`config.mk`:
```
export PLATFORM = ihp-sg13g2
export DESIGN_NAME = ypc_multicycle
export DESIGN_NICKNAME = d
export VERILOG_FILES = /design/src/rtl/ypc_multicycle.sv
export SDC_FILE = /design/constraint.sdc
export NUM_CORES = 2
export LEC_CHECK = 0
export ABC_CLOCK_PERIOD_IN_PS = 5200
export BUFFER_PORTS_ARGS = -buffer_cell sg13g2_buf_2
export CELL_PAD_IN_SITES_DETAIL_PLACEMENT = 0
export CELL_PAD_IN_SITES_GLOBAL_PLACEMENT = 1
export CORE_MARGIN = 22
export CORE_UTILIZATION = 49
export CTS_CLUSTER_DIAMETER = 150
export CTS_CLUSTER_SIZE = 5
export DETAILED_ROUTE_END_ITERATION = 8
export PLACE_DENSITY_LB_ADDON = 0.2
export SLEW_MARGIN = 20
export SYNTH_ARGS = -nofsm -noshare
export SYNTH_HDL_FRONTEND = slang
export SYNTH_SLANG_ARGS = --single-unit
```
`constraint.sdc`:
```
create_clock -name clk -period 5.2 [get_ports clk]
set_clock_uncertainty 0.1 [all_clocks]
set_input_delay 1.04 -clock clk [delete_from_list [all_inputs] [get_ports clk]]
set_output_delay 1.04 -clock clk [all_outputs]
set_load 0.005 [all_outputs]
```
`src/rtl/ypc_multicycle.sv`:
```
// ypc_multicycle: multi-cycle RV-style core (addi, add, sub, lui, ebreak).
// Each instruction goes through FETCH -> WAIT -> EXEC. The fetch uses a
// valid/ready request and a separate response-valid strobe. The core halts on
// ebreak or on any unsupported encoding.
// Optional feature: define YPC_INSTRET_EN to add the 64-bit retired-instruction
// counter output port "instret".
module ypc_multicycle #(
    parameter int              XLEN     = 32,
    parameter int              NREG     = 32,
    parameter logic [XLEN-1:0] RESET_PC = {XLEN{1'b0}}
) (
    input  logic            clk,
    input  logic            reset,
    output logic            imem_req_valid,
    input  logic            imem_req_ready,
    output logic [XLEN-1:0] imem_addr,
    input  logic            imem_rsp_valid,
    input  logic [31:0]     imem_rsp_data,
    output logic            retire,
    output logic            halt,
    output logic            illegal,
`ifdef YPC_INSTRET_EN
    output logic [63:0]     instret,
`endif
    output logic [XLEN-1:0] ret
);

    localparam int          RAW    = (NREG == 16) ? 4 : 5;
    localparam logic [31:0] EBREAK = 32'h0010_0073;
    localparam logic [6:0]  OP_IMM = 7'b0010011;
    localparam logic [6:0]  OP_REG = 7'b0110011;
    localparam logic [6:0]  OP_LUI = 7'b0110111;

    typedef enum logic [1:0] {
        S_FETCH = 2'd0,
        S_WAIT  = 2'd1,
        S_EXEC  = 2'd2,
        S_HALT  = 2'd3
    } state_t;

    state_t            r_state;
    state_t            w_next_state;
    logic [XLEN-1:0]   r_pc;
    logic [31:0]       r_ir;
    logic [XLEN-1:0]   r_rf [NREG];
    logic              r_retire;
    logic              r_halt;
    logic              r_illegal;
    logic [XLEN-1:0]   r_ret;

    logic [6:0]        w_op;
    logic [4:0]        w_rd;
    logic [2:0]        w_f3;
    logic [4:0]        w_rs1;
    logic [4:0]        w_rs2;
    logic [6:0]        w_f7;
    logic [XLEN-1:0]   w_rs1_val;
    logic [XLEN-1:0]   w_rs2_val;
    logic [XLEN-1:0]   w_imm_i;
    logic [XLEN-1:0]   w_imm_u;
    logic [XLEN-1:0]   w_wb_val;
    logic              w_legal;
    logic              w_is_ebreak;
    logic              w_use_rs1;
    logic              w_use_rs2;
    logic              w_use_rd;
    logic              w_idx_bad;
    logic              w_exec_ok;
    logic              w_retire_now;
    logic              w_wr_en;

    assign w_op  = r_ir[6:0];
    assign w_rd  = r_ir[11:7];
    assign w_f3  = r_ir[14:12];
    assign w_rs1 = r_ir[19:15];
    assign w_rs2 = r_ir[24:20];
    assign w_f7  = r_ir[31:25];

    // Immediates are sign-extended to the full datapath width.
    assign w_imm_i = XLEN'($signed(r_ir[31:20]));
    assign w_imm_u = XLEN'($signed({r_ir[31:12], 12'h000}));

    // Combinational read ports; x0 always reads as zero.
    assign w_rs1_val = (w_rs1 == 5'd0) ? {XLEN{1'b0}} : r_rf[w_rs1[RAW-1:0]];
    assign w_rs2_val = (w_rs2 == 5'd0) ? {XLEN{1'b0}} : r_rf[w_rs2[RAW-1:0]];

    // Decode the latched instruction and compute its write-back value.
    always_comb begin
        w_legal     = 1'b0;
        w_is_ebreak = 1'b0;
        w_use_rs1   = 1'b0;
        w_use_rs2   = 1'b0;
        w_use_rd    = 1'b0;
        w_wb_val    = {XLEN{1'b0}};
        if (r_ir == EBREAK) begin
            w_is_ebreak = 1'b1;
        end else begin
            case (w_op)
                OP_IMM: begin
                    if (w_f3 == 3'b000) begin
                        w_legal   = 1'b1;
                        w_use_rs1 = 1'b1;
                        w_use_rd  = 1'b1;
                        w_wb_val  = w_rs1_val + w_imm_i;
                    end else begin
                        w_legal = 1'b0;
                    end
                end
                OP_REG: begin
                    w_use_rs1 = 1'b1;
                    w_use_rs2 = 1'b1;
                    w_use_rd  = 1'b1;
                    if ((w_f3 == 3'b000) && (w_f7 == 7'b0000000)) begin
                        w_legal  = 1'b1;
                        w_wb_val = w_rs1_val + w_rs2_val;
                    end else if ((w_f3 == 3'b000) && (w_f7 == 7'b0100000)) begin
                        w_legal  = 1'b1;
                        w_wb_val = w_rs1_val - w_rs2_val;
                    end else begin
                        w_legal = 1'b0;
                    end
                end
                OP_LUI: begin
                    w_legal  = 1'b1;
                    w_use_rd = 1'b1;
                    w_wb_val = w_imm_u;
                end
                default: begin
                    w_legal = 1'b0;
                end
            endcase
        end
    end

    // With a 16-entry register file any referenced index above x15 is unsupported.
    assign w_idx_bad = (NREG == 16) &&
                       ((w_use_rs1 && w_rs1[4]) || (w_use_rs2 && w_rs2[4]) || (w_use_rd && w_rd[4]));
    assign w_exec_ok    = w_legal && !w_idx_bad;
    assign w_retire_now = (r_state == S_EXEC) && (w_is_ebreak || w_exec_ok);
    assign w_wr_en      = (r_state == S_EXEC) && w_exec_ok && (w_rd != 5'd0);

    // Next-state logic of the fetch/execute sequencer.
    always_comb begin
        w_next_state = r_state;
        case (r_state)
            S_FETCH: begin
                if (imem_req_ready) begin
                    w_next_state = S_WAIT;
                end else begin
                    w_next_state = S_FETCH;
                end
            end
            S_WAIT: begin
                if (imem_rsp_valid) begin
                    w_next_state = S_EXEC;
                end else begin
                    w_next_state = S_WAIT;
                end
            end
            S_EXEC: begin
                if (w_is_ebreak || !w_exec_ok) begin
                    w_next_state = S_HALT;
                end else begin
                    w_next_state = S_FETCH;
                end
            end
            S_HALT: begin
                w_next_state = S_HALT;
            end
            default: begin
                w_next_state = S_HALT;
            end
        endcase
    end

    // State register; reset abandons any outstanding fetch.
    always_ff @(posedge clk) begin
        if (reset) begin
            r_state <= S_FETCH;
        end else begin
            r_state <= w_next_state;
        end
    end

    // PC, instruction register and the status/retire outputs.
    always_ff @(posedge clk) begin
        if (reset) begin
            r_pc      <= RESET_PC;
            r_ir      <= 32'h0000_0000;
            r_retire  <= 1'b0;
            r_halt    <= 1'b0;
            r_illegal <= 1'b0;
            r_ret     <= {XLEN{1'b0}};
        end else begin
            r_retire <= w_retire_now;
            if ((r_state == S_WAIT) && imem_rsp_valid) begin
                r_ir <= imem_rsp_data;
            end
            if ((r_state == S_EXEC) && w_exec_ok && !w_is_ebreak) begin
                r_pc <= r_pc + XLEN'(3'd4);
            end
            if ((r_state == S_EXEC) && (w_is_ebreak || !w_exec_ok)) begin
                r_halt <= 1'b1;
            end
            if ((r_state == S_EXEC) && !w_is_ebreak && !w_exec_ok) begin
                r_illegal <= 1'b1;
            end
            if (w_wr_en) begin
                r_ret <= w_wb_val;
            end
        end
    end

    // Register file write port; x0 is never written.
    always_ff @(posedge clk) begin
        if (reset) begin
            for (int i = 0; i < NREG; i++) begin
                r_rf[i] <= {XLEN{1'b0}};
            end
        end else if (w_wr_en) begin
            r_rf[w_rd[RAW-1:0]] <= w_wb_val;
        end
    end

`ifdef YPC_INSTRET_EN
    logic [63:0] r_instret;

    // Count every retired instruction, ebreak included.
    always_ff @(posedge clk) begin
        if (reset) begin
            r_instret <= 64'd0;
        end else if (w_retire_now) begin
            r_instret <= r_instret + 64'd1;
        end
    end

    assign instret = r_instret;
`endif

    // The request is dropped while reset is held so nothing is issued in that cycle.
    assign imem_req_valid = (r_state == S_FETCH) && !reset;
    assign imem_addr      = r_pc;
    assign retire         = r_retire;
    assign halt           = r_halt;
    assign illegal        = r_illegal;
    assign ret            = r_ret;

endmodule

```
`ihp-sg13g2_excerpts/config.mk`:
```
# Excerpt of ihp-sg13g2/config.mk
# The design's config.mk overrides what is set with ?=.
export DONT_USE_CELLS += \
sg13g2_lgcp_1 \
sg13g2_sighold \
sg13g2_slgcp_1 \
sg13g2_dfrbp_2
export CORE_MARGIN ?= 17.5
export PLACE_DENSITY ?= 0.65
export MIN_ROUTING_LAYER    ?= Metal2
export MAX_ROUTING_LAYER    ?= Metal5
```
`ihp-sg13g2_excerpts/tech.lef`:
```
# Excerpt of ihp-sg13g2/lef/sg13g2_tech.lef
LAYER Metal1
  TYPE ROUTING ;
  DIRECTION HORIZONTAL ;
  PITCH 0.42 ;
  WIDTH 0.16 ;
END Metal1
LAYER Metal2
  TYPE ROUTING ;
  DIRECTION VERTICAL ;
  PITCH 0.48 ;
  WIDTH 0.20 ;
END Metal2
LAYER Metal3
  TYPE ROUTING ;
  DIRECTION HORIZONTAL ;
  PITCH 0.42 ;
  WIDTH 0.20 ;
END Metal3
LAYER Metal4
  TYPE ROUTING ;
  DIRECTION VERTICAL ;
  PITCH 0.48 ;
  WIDTH 0.20 ;
END Metal4
LAYER Metal5
  TYPE ROUTING ;
  DIRECTION HORIZONTAL ;
  PITCH 0.42 ;
  WIDTH 0.20 ;
END Metal5
# Excerpt of ihp-sg13g2/lef/sg13g2_stdcell.lef
SITE CoreSite
  CLASS CORE ;
  SIZE 0.48 BY 3.78 ;
END CoreSite
```
`ihp-sg13g2_excerpts/setRC.tcl`:
```
# Excerpt of ihp-sg13g2/setRC.tcl
# kohm/um and pF/um, for estimates until the routed wires are extracted.
set_layer_rc -layer Metal2 -resistance 2.53519E-03 -capacitance 1.69121E-04
set_layer_rc -layer Metal3 -resistance 1.54329E-03 -capacitance 1.82832E-04
set_layer_rc -layer Metal4 -resistance 6.31424E-04 -capacitance 1.66454E-04
set_layer_rc -layer Metal5 -resistance 6.84051E-04 -capacitance 8.57431E-05
set_wire_rc -signal -resistance 2.07259E-03 -capacitance 1.73072E-04
set_wire_rc -clock -resistance 2.48603E-03 -capacitance 1.44812E-04
```
`ihp-sg13g2_excerpts/cells.lib`:
```
/* Parts of the Liberty data used for synthesis and timing (excerpt, values as in the source).
   Cells: for some kinds of gate, the type with the most instances after synthesis. It also covers
   part of the worst setup path after synthesis. Delay tables are given for some arcs of that path,
   cut to the rows and columns near its slews and loads. Where several tables fit an arc's edges,
   the slowest sets its delay; tables that set no delay on this path are left out. Further tables
   are examples, with their first few index points only. Everything else is left out. */
/* ihp-sg13g2/lib/sg13g2_stdcell_typ_1p20V_25C.lib */
library (sg13g2_stdcell_typ_1p20V_25C) {
  delay_model : table_lookup;
  capacitive_load_unit (1,pf);
  leakage_power_unit : "1pW";
  time_unit : "1ns";
  voltage_unit : "1V";
  nom_temperature : 25;
  nom_voltage : 1.2;
  operating_conditions (sg13g2_stdcell_typ_1p20V_25C) {
    process : 1;
    temperature : 25;
    voltage : 1.2;
  }
  lu_table_template (TIMING_DELAY_7x7ds1) {
    variable_1 : input_net_transition;
    variable_2 : total_output_net_capacitance;
  }
  power_lut_template (passive_POWER_7x1ds1) {
    variable_1 : input_transition_time;
  }
  cell (sg13g2_a21oi_1) {
    area : 9.072;
    pin (Y) {
      direction : "output";
      function : "!((A1*A2)+B1)";
      timing () {
        related_pin : "A2";
        timing_sense : negative_unate;
        timing_type : combinational;
        cell_fall (TIMING_DELAY_7x7ds1) {
          index_1 ("0.0186, 0.0966");
          index_2 ("0.001, 0.0234, 0.039");
          values ( \
            "0.0437264, 0.138243, 0.202253", \
            "0.0725252, 0.175583, 0.240124" \
          );
        }
      }
    }
    pin (A1) {
      direction : "input";
      capacitance : 0.00301392;
    }
    pin (A2) {
      direction : "input";
      capacitance : 0.00304949;
    }
    pin (B1) {
      direction : "input";
      capacitance : 0.00287829;
    }
  }
  cell (sg13g2_dfrbpq_1) {
    area : 48.9888;
    cell_leakage_power : 510.516;
    pin (Q) {
      direction : "output";
      function : "IQ";
    }
    pin (CLK) {
      direction : "input";
      capacitance : 0.00276968;
      internal_power () {
        rise_power (passive_POWER_7x1ds1) {
          index_1 ("0.0186, 0.0966, 0.174");
          values ( \
            "0.0110468, 0.0106605, 0.0106869" \
          );
        }
      }
    }
    pin (D) {
      direction : "input";
      capacitance : 0.00141962;
    }
    pin (RESET_B) {
      direction : "input";
      capacitance : 0.00508666;
    }
    ff (IQ,IQN) {
      clear : "RESET_B'";
      clocked_on : "CLK";
      next_state : "D";
    }
  }
  cell (sg13g2_mux4_1) {
    area : 38.1024;
    cell_leakage_power : 464.975;
    pin (X) {
      direction : "output";
      function : "(A0*(!S0*!S1))+(A1*(S0*!S1))+(A2*(!S0*S1))+(A3*(S0*S1))";
      timing () {
        related_pin : "S0";
        timing_sense : negative_unate;
        timing_type : combinational;
        when : "(A2 * !A3 * S1)";
        cell_fall (TIMING_DELAY_7x7ds1) {
          index_1 ("0.0186, 0.0966");
          index_2 ("0.001, 0.0234");
          values ( \
            "0.194835, 0.275779", \
            "0.234428, 0.315231" \
          );
        }
      }
    }
    pin (A0) {
      direction : "input";
      capacitance : 0.0027824;
    }
    pin (A1) {
      direction : "input";
      capacitance : 0.00275974;
    }
    pin (A2) {
      direction : "input";
      capacitance : 0.00278105;
    }
    pin (A3) {
      direction : "input";
      capacitance : 0.00284281;
    }
    pin (S0) {
      direction : "input";
      capacitance : 0.00824878;
    }
    pin (S1) {
      direction : "input";
      capacitance : 0.00501805;
    }
  }
  cell (sg13g2_nand3_1) {
    area : 9.072;
    cell_leakage_power : 87.1848;
    pin (Y) {
      direction : "output";
      function : "!(A*B*C)";
    }
    pin (A) {
      direction : "input";
      capacitance : 0.00287977;
    }
    pin (B) {
      direction : "input";
      capacitance : 0.00300949;
    }
    pin (C) {
      direction : "input";
      capacitance : 0.00297917;
    }
  }
  cell (sg13g2_nor2b_1) {
    area : 9.072;
    pin (Y) {
      direction : "output";
      function : "!(A+!B_N)";
      timing () {
        related_pin : "B_N";
        timing_sense : positive_unate;
        timing_type : combinational;
        cell_rise (TIMING_DELAY_7x7ds1) {
          index_1 ("0.0186, 0.0966, 0.174");
          index_2 ("0.001, 0.0234");
          values ( \
            "0.0718906, 0.203199", \
            "0.105429, 0.236985", \
            "0.126989, 0.258726" \
          );
        }
      }
    }
    pin (A) {
      direction : "input";
      capacitance : 0.00292348;
    }
    pin (B_N) {
      direction : "input";
      capacitance : 0.00226593;
    }
  }
  cell (sg13g2_o21ai_1) {
    area : 9.072;
    cell_leakage_power : 126.64;
    pin (Y) {
      direction : "output";
      function : "!((A1+A2)*B1)";
      timing () {
        related_pin : "B1";
        timing_sense : negative_unate;
        timing_type : combinational;
        when : "(!A1 * A2)";
        cell_rise (TIMING_DELAY_7x7ds1) {
          index_1 ("0.0186, 0.0966");
          index_2 ("0.001, 0.0234");
          values ( \
            "0.0262113, 0.103863", \
            "0.049992, 0.147256" \
          );
        }
      }
    }
    pin (A1) {
      direction : "input";
      capacitance : 0.00337155;
    }
    pin (A2) {
      direction : "input";
      capacitance : 0.0033406;
    }
    pin (B1) {
      direction : "input";
      capacitance : 0.00320963;
    }
  }
}
```
# == Use of the excerpt's cells after synthesis ==
# synth_cell_usage
lib_cell,n,total_area_um2
dfrbpq_1,1101,53936.7
o21ai_1,1023,9280.7
nand3_1,953,8645.6
mux4_1,507,19317.9
a21oi_1,147,1333.6
nor2b_1,74,671.3
types not in the excerpt (37),2504,27053.2
all cells,6309,120239.0

# == Worst setup path after synthesis, arc by arc ==
# No wires, ideal clock.
# synth_path_start
kind,reg-to-reg
launch_clock_arrival_ns,0.0000
# synth_path_arcs
lib_cell,pins,edge_in_out,in_slew_ns,fanout,load_cap_pF,arc_delay_ns
dfrbpq_1,CLK to Q,rise to rise,0.0000,1,0.0087,0.1698
buf_8,A to X,rise to rise,0.0467,3,0.0213,0.0775
buf_8,A to X,rise to rise,0.0254,10,0.0897,0.0939
buf_8,A to X,rise to rise,0.0575,9,0.1012,0.1142
buf_8,A to X,rise to rise,0.0639,10,0.0752,0.1071
mux4_1,S0 to X,rise to fall,0.0518,1,0.0027,0.2179
mux4_1,A1 to X,fall to fall,0.0377,1,0.0030,0.1765
a22oi_1,A2 to Y,fall to rise,0.0393,1,0.0027,0.0792
buf_2,A to X,rise to rise,0.0657,8,0.0275,0.1196
nand2b_1,B to Y,rise to fall,0.0676,3,0.0081,0.0848
and3_1,B to X,fall to fall,0.0644,1,0.0031,0.0928
o21ai_1,B1 to Y,fall to rise,0.0235,1,0.0025,0.0331
[2 not listed],--,--,--,--,--,--
nor2b_1,B_N to Y,rise to rise,0.0362,2,0.0090,0.1265
a21oi_2,A2 to Y,rise to fall,0.0958,4,0.0111,0.0918
a21o_1,A1 to X,fall to fall,0.0585,1,0.0036,0.1146
buf_4,A to X,fall to fall,0.0294,4,0.0121,0.0753
nor4_1,B to Y,fall to rise,0.0248,2,0.0087,0.2043
nor3_1,A to Y,rise to fall,0.2054,2,0.0060,0.1028
mux2_1,A0 to X,fall to fall,0.0687,1,0.0051,0.1311
xnor2_1,B to Y,fall to fall,0.0419,1,0.0029,0.0894
a221oi_1,B1 to Y,fall to rise,0.0409,1,0.0087,0.1725
buf_8,A to X,rise to rise,0.1791,5,0.0589,0.1431
buf_16,A to X,rise to rise,0.0487,10,0.0344,0.0771
a21oi_1,A2 to Y,rise to fall,0.0239,1,0.0014,0.0475
# synth_path_end
t_arrival_ns,2.9848
t_required_ns,4.9716
path_slack_ns,1.9868

==> results.py <==
metrics = {
    "placed_design": {
        "io_buffers": 101,
        "dp_cells": 7708,
        "gp_congestion": 0.523,
        "dpl.hpwl_microns": 251000,
    },
    "power": {
        "power.share.clock_pct": 46.2,
        "switching_share_pct": 16.5,
        "p_int_mw": 19.7,
        "sequentialPowerShare_pct": 49.0,
        "total_leakage_power_nw": 7270,
        "p_sw_mw": 3.88,
        "vdd_ir_drop_max_v": 0.00497,
        "combPwrFrac_pct": 4.8,
        "power_density_nw_per_um2": 168,
    },
    "drt": {
        "dr_wl_metal4_microns": 16000,
        "drtAntennaViolNets": 0,
        "drt-total-wl_microns": 326000,
        "drtIter0Drc": 3738,
        "route.detailed.drc": 0,
        "wl_per_cell_microns": 40.8,
        "metal3_wirelength_microns": 157000,
        "wl_metal2_microns": 151000,
        "via_per_inst": 6.91,
        "dr.pass1.iters": 5,
        "vias": 55200,
    },
    "logic_synthesis": {
        "synth_compound_area_share_pct": 11.1,
        "syn_inst": 6309,
        "synth_ff_type": "dfrbpq_1",
        "yosysSeqAreaShare_pct": 44.9,
        "avgSynthCellArea_sq_um": 19.1,
        "post_synth_xor_area_fraction_pct": 1.42,
        "yosys.area_share.simple_pct": 14.3,
        "ys_types": 43,
        "synth_comb_area_leader": "multiplexers",
        "syn_area_sq_um": 120000,
        "synth-seq-cells": 1101,
        "yosysWarnings": 1,
        "synthMuxAreaShare_pct": 20.0,
    },
    "timing": {
        "finalCritPeriodShare_pct": 93.7,
        "worst_slew_pin_slew_ps": 1030,
        "grt_setup_unrepaired": "no",
        "drv_fanout": 1,
        "slew_viol_final": 0,
        "timing.slew.headroom_pct": 58.8,
        "finalSetupViolCount": 0,
        "period_needed_ps": 4870,
        "hold_viol": 0,
        "finalSetupTns_ps": 0,
        "fmax_mhz": 205,
    },
    "floorplan": {
        "taps": 0,
        "die_width_microns": 539,
        "core_area_sq_um": 243000,
        "initial_core_util_pct": 49.4,
        "die_h_microns": 539,
        "ios": 104,
        "fp-row-count": 130,
        "die_area_sq_um": 291000,
    },
    "flow_run": {
        "drv_cap": 0,
    },
    "worst_setup_path": {
        "crit_top_cell": "buf_1",
        "critPathLaunchType": "register",
        "slowest_stage": "a221oi_1",
        "path_class": "register to register",
        "crit_buf_inv": 7,
        "required_ps": 5420,
        "cp_data_arrival_time_ps": 5090,
        "cp_max_fo": 8,
        "crit_family": "compound AO/OA/AOI/OAI gates",
        "max_stage_delay_ps": 450,
        "path_cells": "buf_8, buf_2, buf_1, mux4_1, mux4_1, nand2_1, o21ai_1, buf_1, nor2b_1, a221oi_1, nand3_1, a221oi_1, a21oi_1, a21oi_1, o21ai_1, nand3_1, xor2_1, a221oi_1, buf_8, buf_1, buf_1, o21ai_1",
        "crit_path_end_kind": "register",
    },
    "layout": {
        "synthToLayoutAreaGrowth_pct": 16.8,
        "fin_cells": 7990,
        "layout-drive-gt1-share_pct": 6.66,
        "fin_util_pct": 57.7,
        "nets": 8021,
    },
    "global_route": {
        "antenna_found_initial": 2,
        "grt_pass1_wl_microns": 462000,
        "grt-ovfl-total": 0,
        "grt_pass1_vias": 54900,
        "grt_usage_pct": 14.1,
        "grt_max_degree": 17,
    },
    "clocking": {
        "clkLatencyLatePin_ps": 450,
        "cts_tree": "done",
        "cts_buffer_depth": 4,
        "htree_levels": 5,
        "cts_hold_buf": 0,
        "cts.clk_slew.worst_paths_ps": 20,
        "cts_made_buffers": 270,
        "cts_sinks": 1101,
        "cts_root_buf": "buf_16",
    },
    "status": {
        "violations": "fanout limit",
        "status": "finished, violations left",
    },
    "worst_hold_path": {
        "holdCritStartpoint": "illegal",
        "hold_path_class": "register to register",
    },
}
timing repair:
item / 4_1_cts / 5_1_grt
endpoints found under the setup margin: 0 / 14
endpoints found under the hold margin: 0 / 0
setup buffers: 0 / 5
resized for setup: 0 / 3
worst paths after layout:
path | endpoint | slack (ps) | cells after the start
max | r_rf[19][22] | 330 | 22
min | illegal | 180 | 2
max reg2reg | r_rf[19][22] | 330 | 22
min reg2reg | illegal | 180 | 2
kinds of logic after synthesis:
group,count (synthesis)
buffers and inverters,951
muxes,768
AOI/OAI and AO/OA,1395
other,2
and+or+nand+nor,1974
xor gates and xnor gates,118
DFF,1101
per-stage QoR:
step	hold slack [ps]	total power, mW	instance area, sq um	setup WS [ps]
after floorplan	169	12.5	128000	1990
after global placement	177	12.7	128000	427
after detailed placement	179	12.7	128000	306
after CTS	187	23.5	140000	269
after global routing	210	23.9	140000	10.1
final	183	23.5	140000	328
power by group through the flow:
| stage | clock (mW) | sequential, mW | combinational, mW |
|---|---|---|---|
| final | 10.9 | 11.5 | 1.14 |
| after global routing | 11.2 | 11.5 | 1.20 |
| after CTS | 10.9 | 11.5 | 1.11 |
| after detailed placement | 0 | 11.6 | 1.10 |
| after global placement | 0 | 11.6 | 1.10 |
| after floorplan | 0 | 11.6 | 0.915 |
cell usage in the layout (no fill, tap or decap), drive strengths merged:
| cell | Yosys | final |
|---|---|---|
| xnor2 | 80 | 80 |
| inv | 98 | 101 |
| a221oi | 70 | 70 |
| nor3 | 65 | 65 |
| nand2 | 330 | 330 |
| tielo | 1 | 2 |
| and4 | 8 | 8 |
| xor2 | 38 | 38 |
| buf | 853 | 1429 |
| a22oi | 131 | 131 |
| or4 | 7 | 7 |
| mux2 | 261 | 261 |
| tiehi | 1 | 1101 |
| nor2b | 75 | 75 |
| mux4 | 507 | 507 |
| a21o | 21 | 21 |
| or2 | 29 | 29 |
| nor4 | 34 | 34 |
| or3 | 10 | 10 |
| and3 | 15 | 15 |
| o21ai | 1023 | 1023 |
| nand2b | 48 | 48 |
| nand4 | 26 | 26 |
| nor2 | 278 | 278 |
| nand3 | 953 | 953 |
| antennanp | 0 | 1 |
| and2 | 88 | 88 |
| dfrbpq | 1101 | 1101 |
| nand3b | 8 | 8 |
| a21oi | 150 | 150 |
sequential cells by signal (all words and copies together) (netlist names), named ones only:
| signal | count |
|---|---|
| retire | 1 |
| r_ir | 32 |
| illegal | 1 |
| r_rf | 992 |
| imem_addr | 30 |
| halt | 1 |
| ret | 32 |
| r_state | 2 |
per-layer routing:
| metal | global-route usage (%) | part of all wire, % | up-vias |
|---|---|---|---|
| Metal1 | - | - | 26800 |
| Metal2 | 31.2 | 46 | 26500 |
| Metal3 | 24.9 | 48 | 1881 |
| Metal4 | 0.830 | 4.9 | 72 |
| Metal5 | 0.178 | 0.49 | - |
worst min-delay path: cells and delay by family (launching register included):
| kind | cells | cell delay, ps |
|---|---|---|
| AND/OR/NAND/NOR | 1 | 30 |
| flip-flops | 1 | 170 |
| AO/OA/AOI/OAI | 1 | 50 |
synthesized netlist by cell type (38+ instances only):
| master | number | share of area [%] |
|---|---|---|
| a21oi_1 | 147 | 1.1 |
| a221oi_1 | 70 | 0.85 |
| a22oi_1 | 131 | 1.2 |
| and2_1 | 87 | 0.66 |
| buf_1 | 485 | 2.9 |
| buf_2 | 146 | 1.1 |
| buf_4 | 103 | 1.2 |
| buf_8 | 109 | 2.1 |
| dfrbpq_1 | 1101 | 45 |
| inv_1 | 92 | 0.42 |
| mux2_1 | 261 | 3.9 |
| mux4_1 | 507 | 16 |
| nand2_1 | 327 | 2.0 |
| nand2b_1 | 48 | 0.36 |
| nand3_1 | 953 | 7.2 |
| nor2_1 | 272 | 1.6 |
| nor2b_1 | 74 | 0.56 |
| nor3_1 | 62 | 0.47 |
| o21ai_1 | 1023 | 7.7 |
| xnor2_1 | 80 | 0.97 |
| xor2_1 | 38 | 0.46 |
final cells by class:
cell class / count / area, sq um
Antenna cell: 1 / 5.44
Timing Repair Buffer: 1156 / 9110
Inverter: 98 / 557
Clock inverter: 3 / 18.1
Multi-Input combinational cell: 4255 / 56400
Tie cell: 1103 / 8010
Fill cell: 12600 / 103000
Clock buffer: 273 / 12400
Sequential cell: 1101 / 53900
No activity file was read; power rests on OpenSTA's default activity.
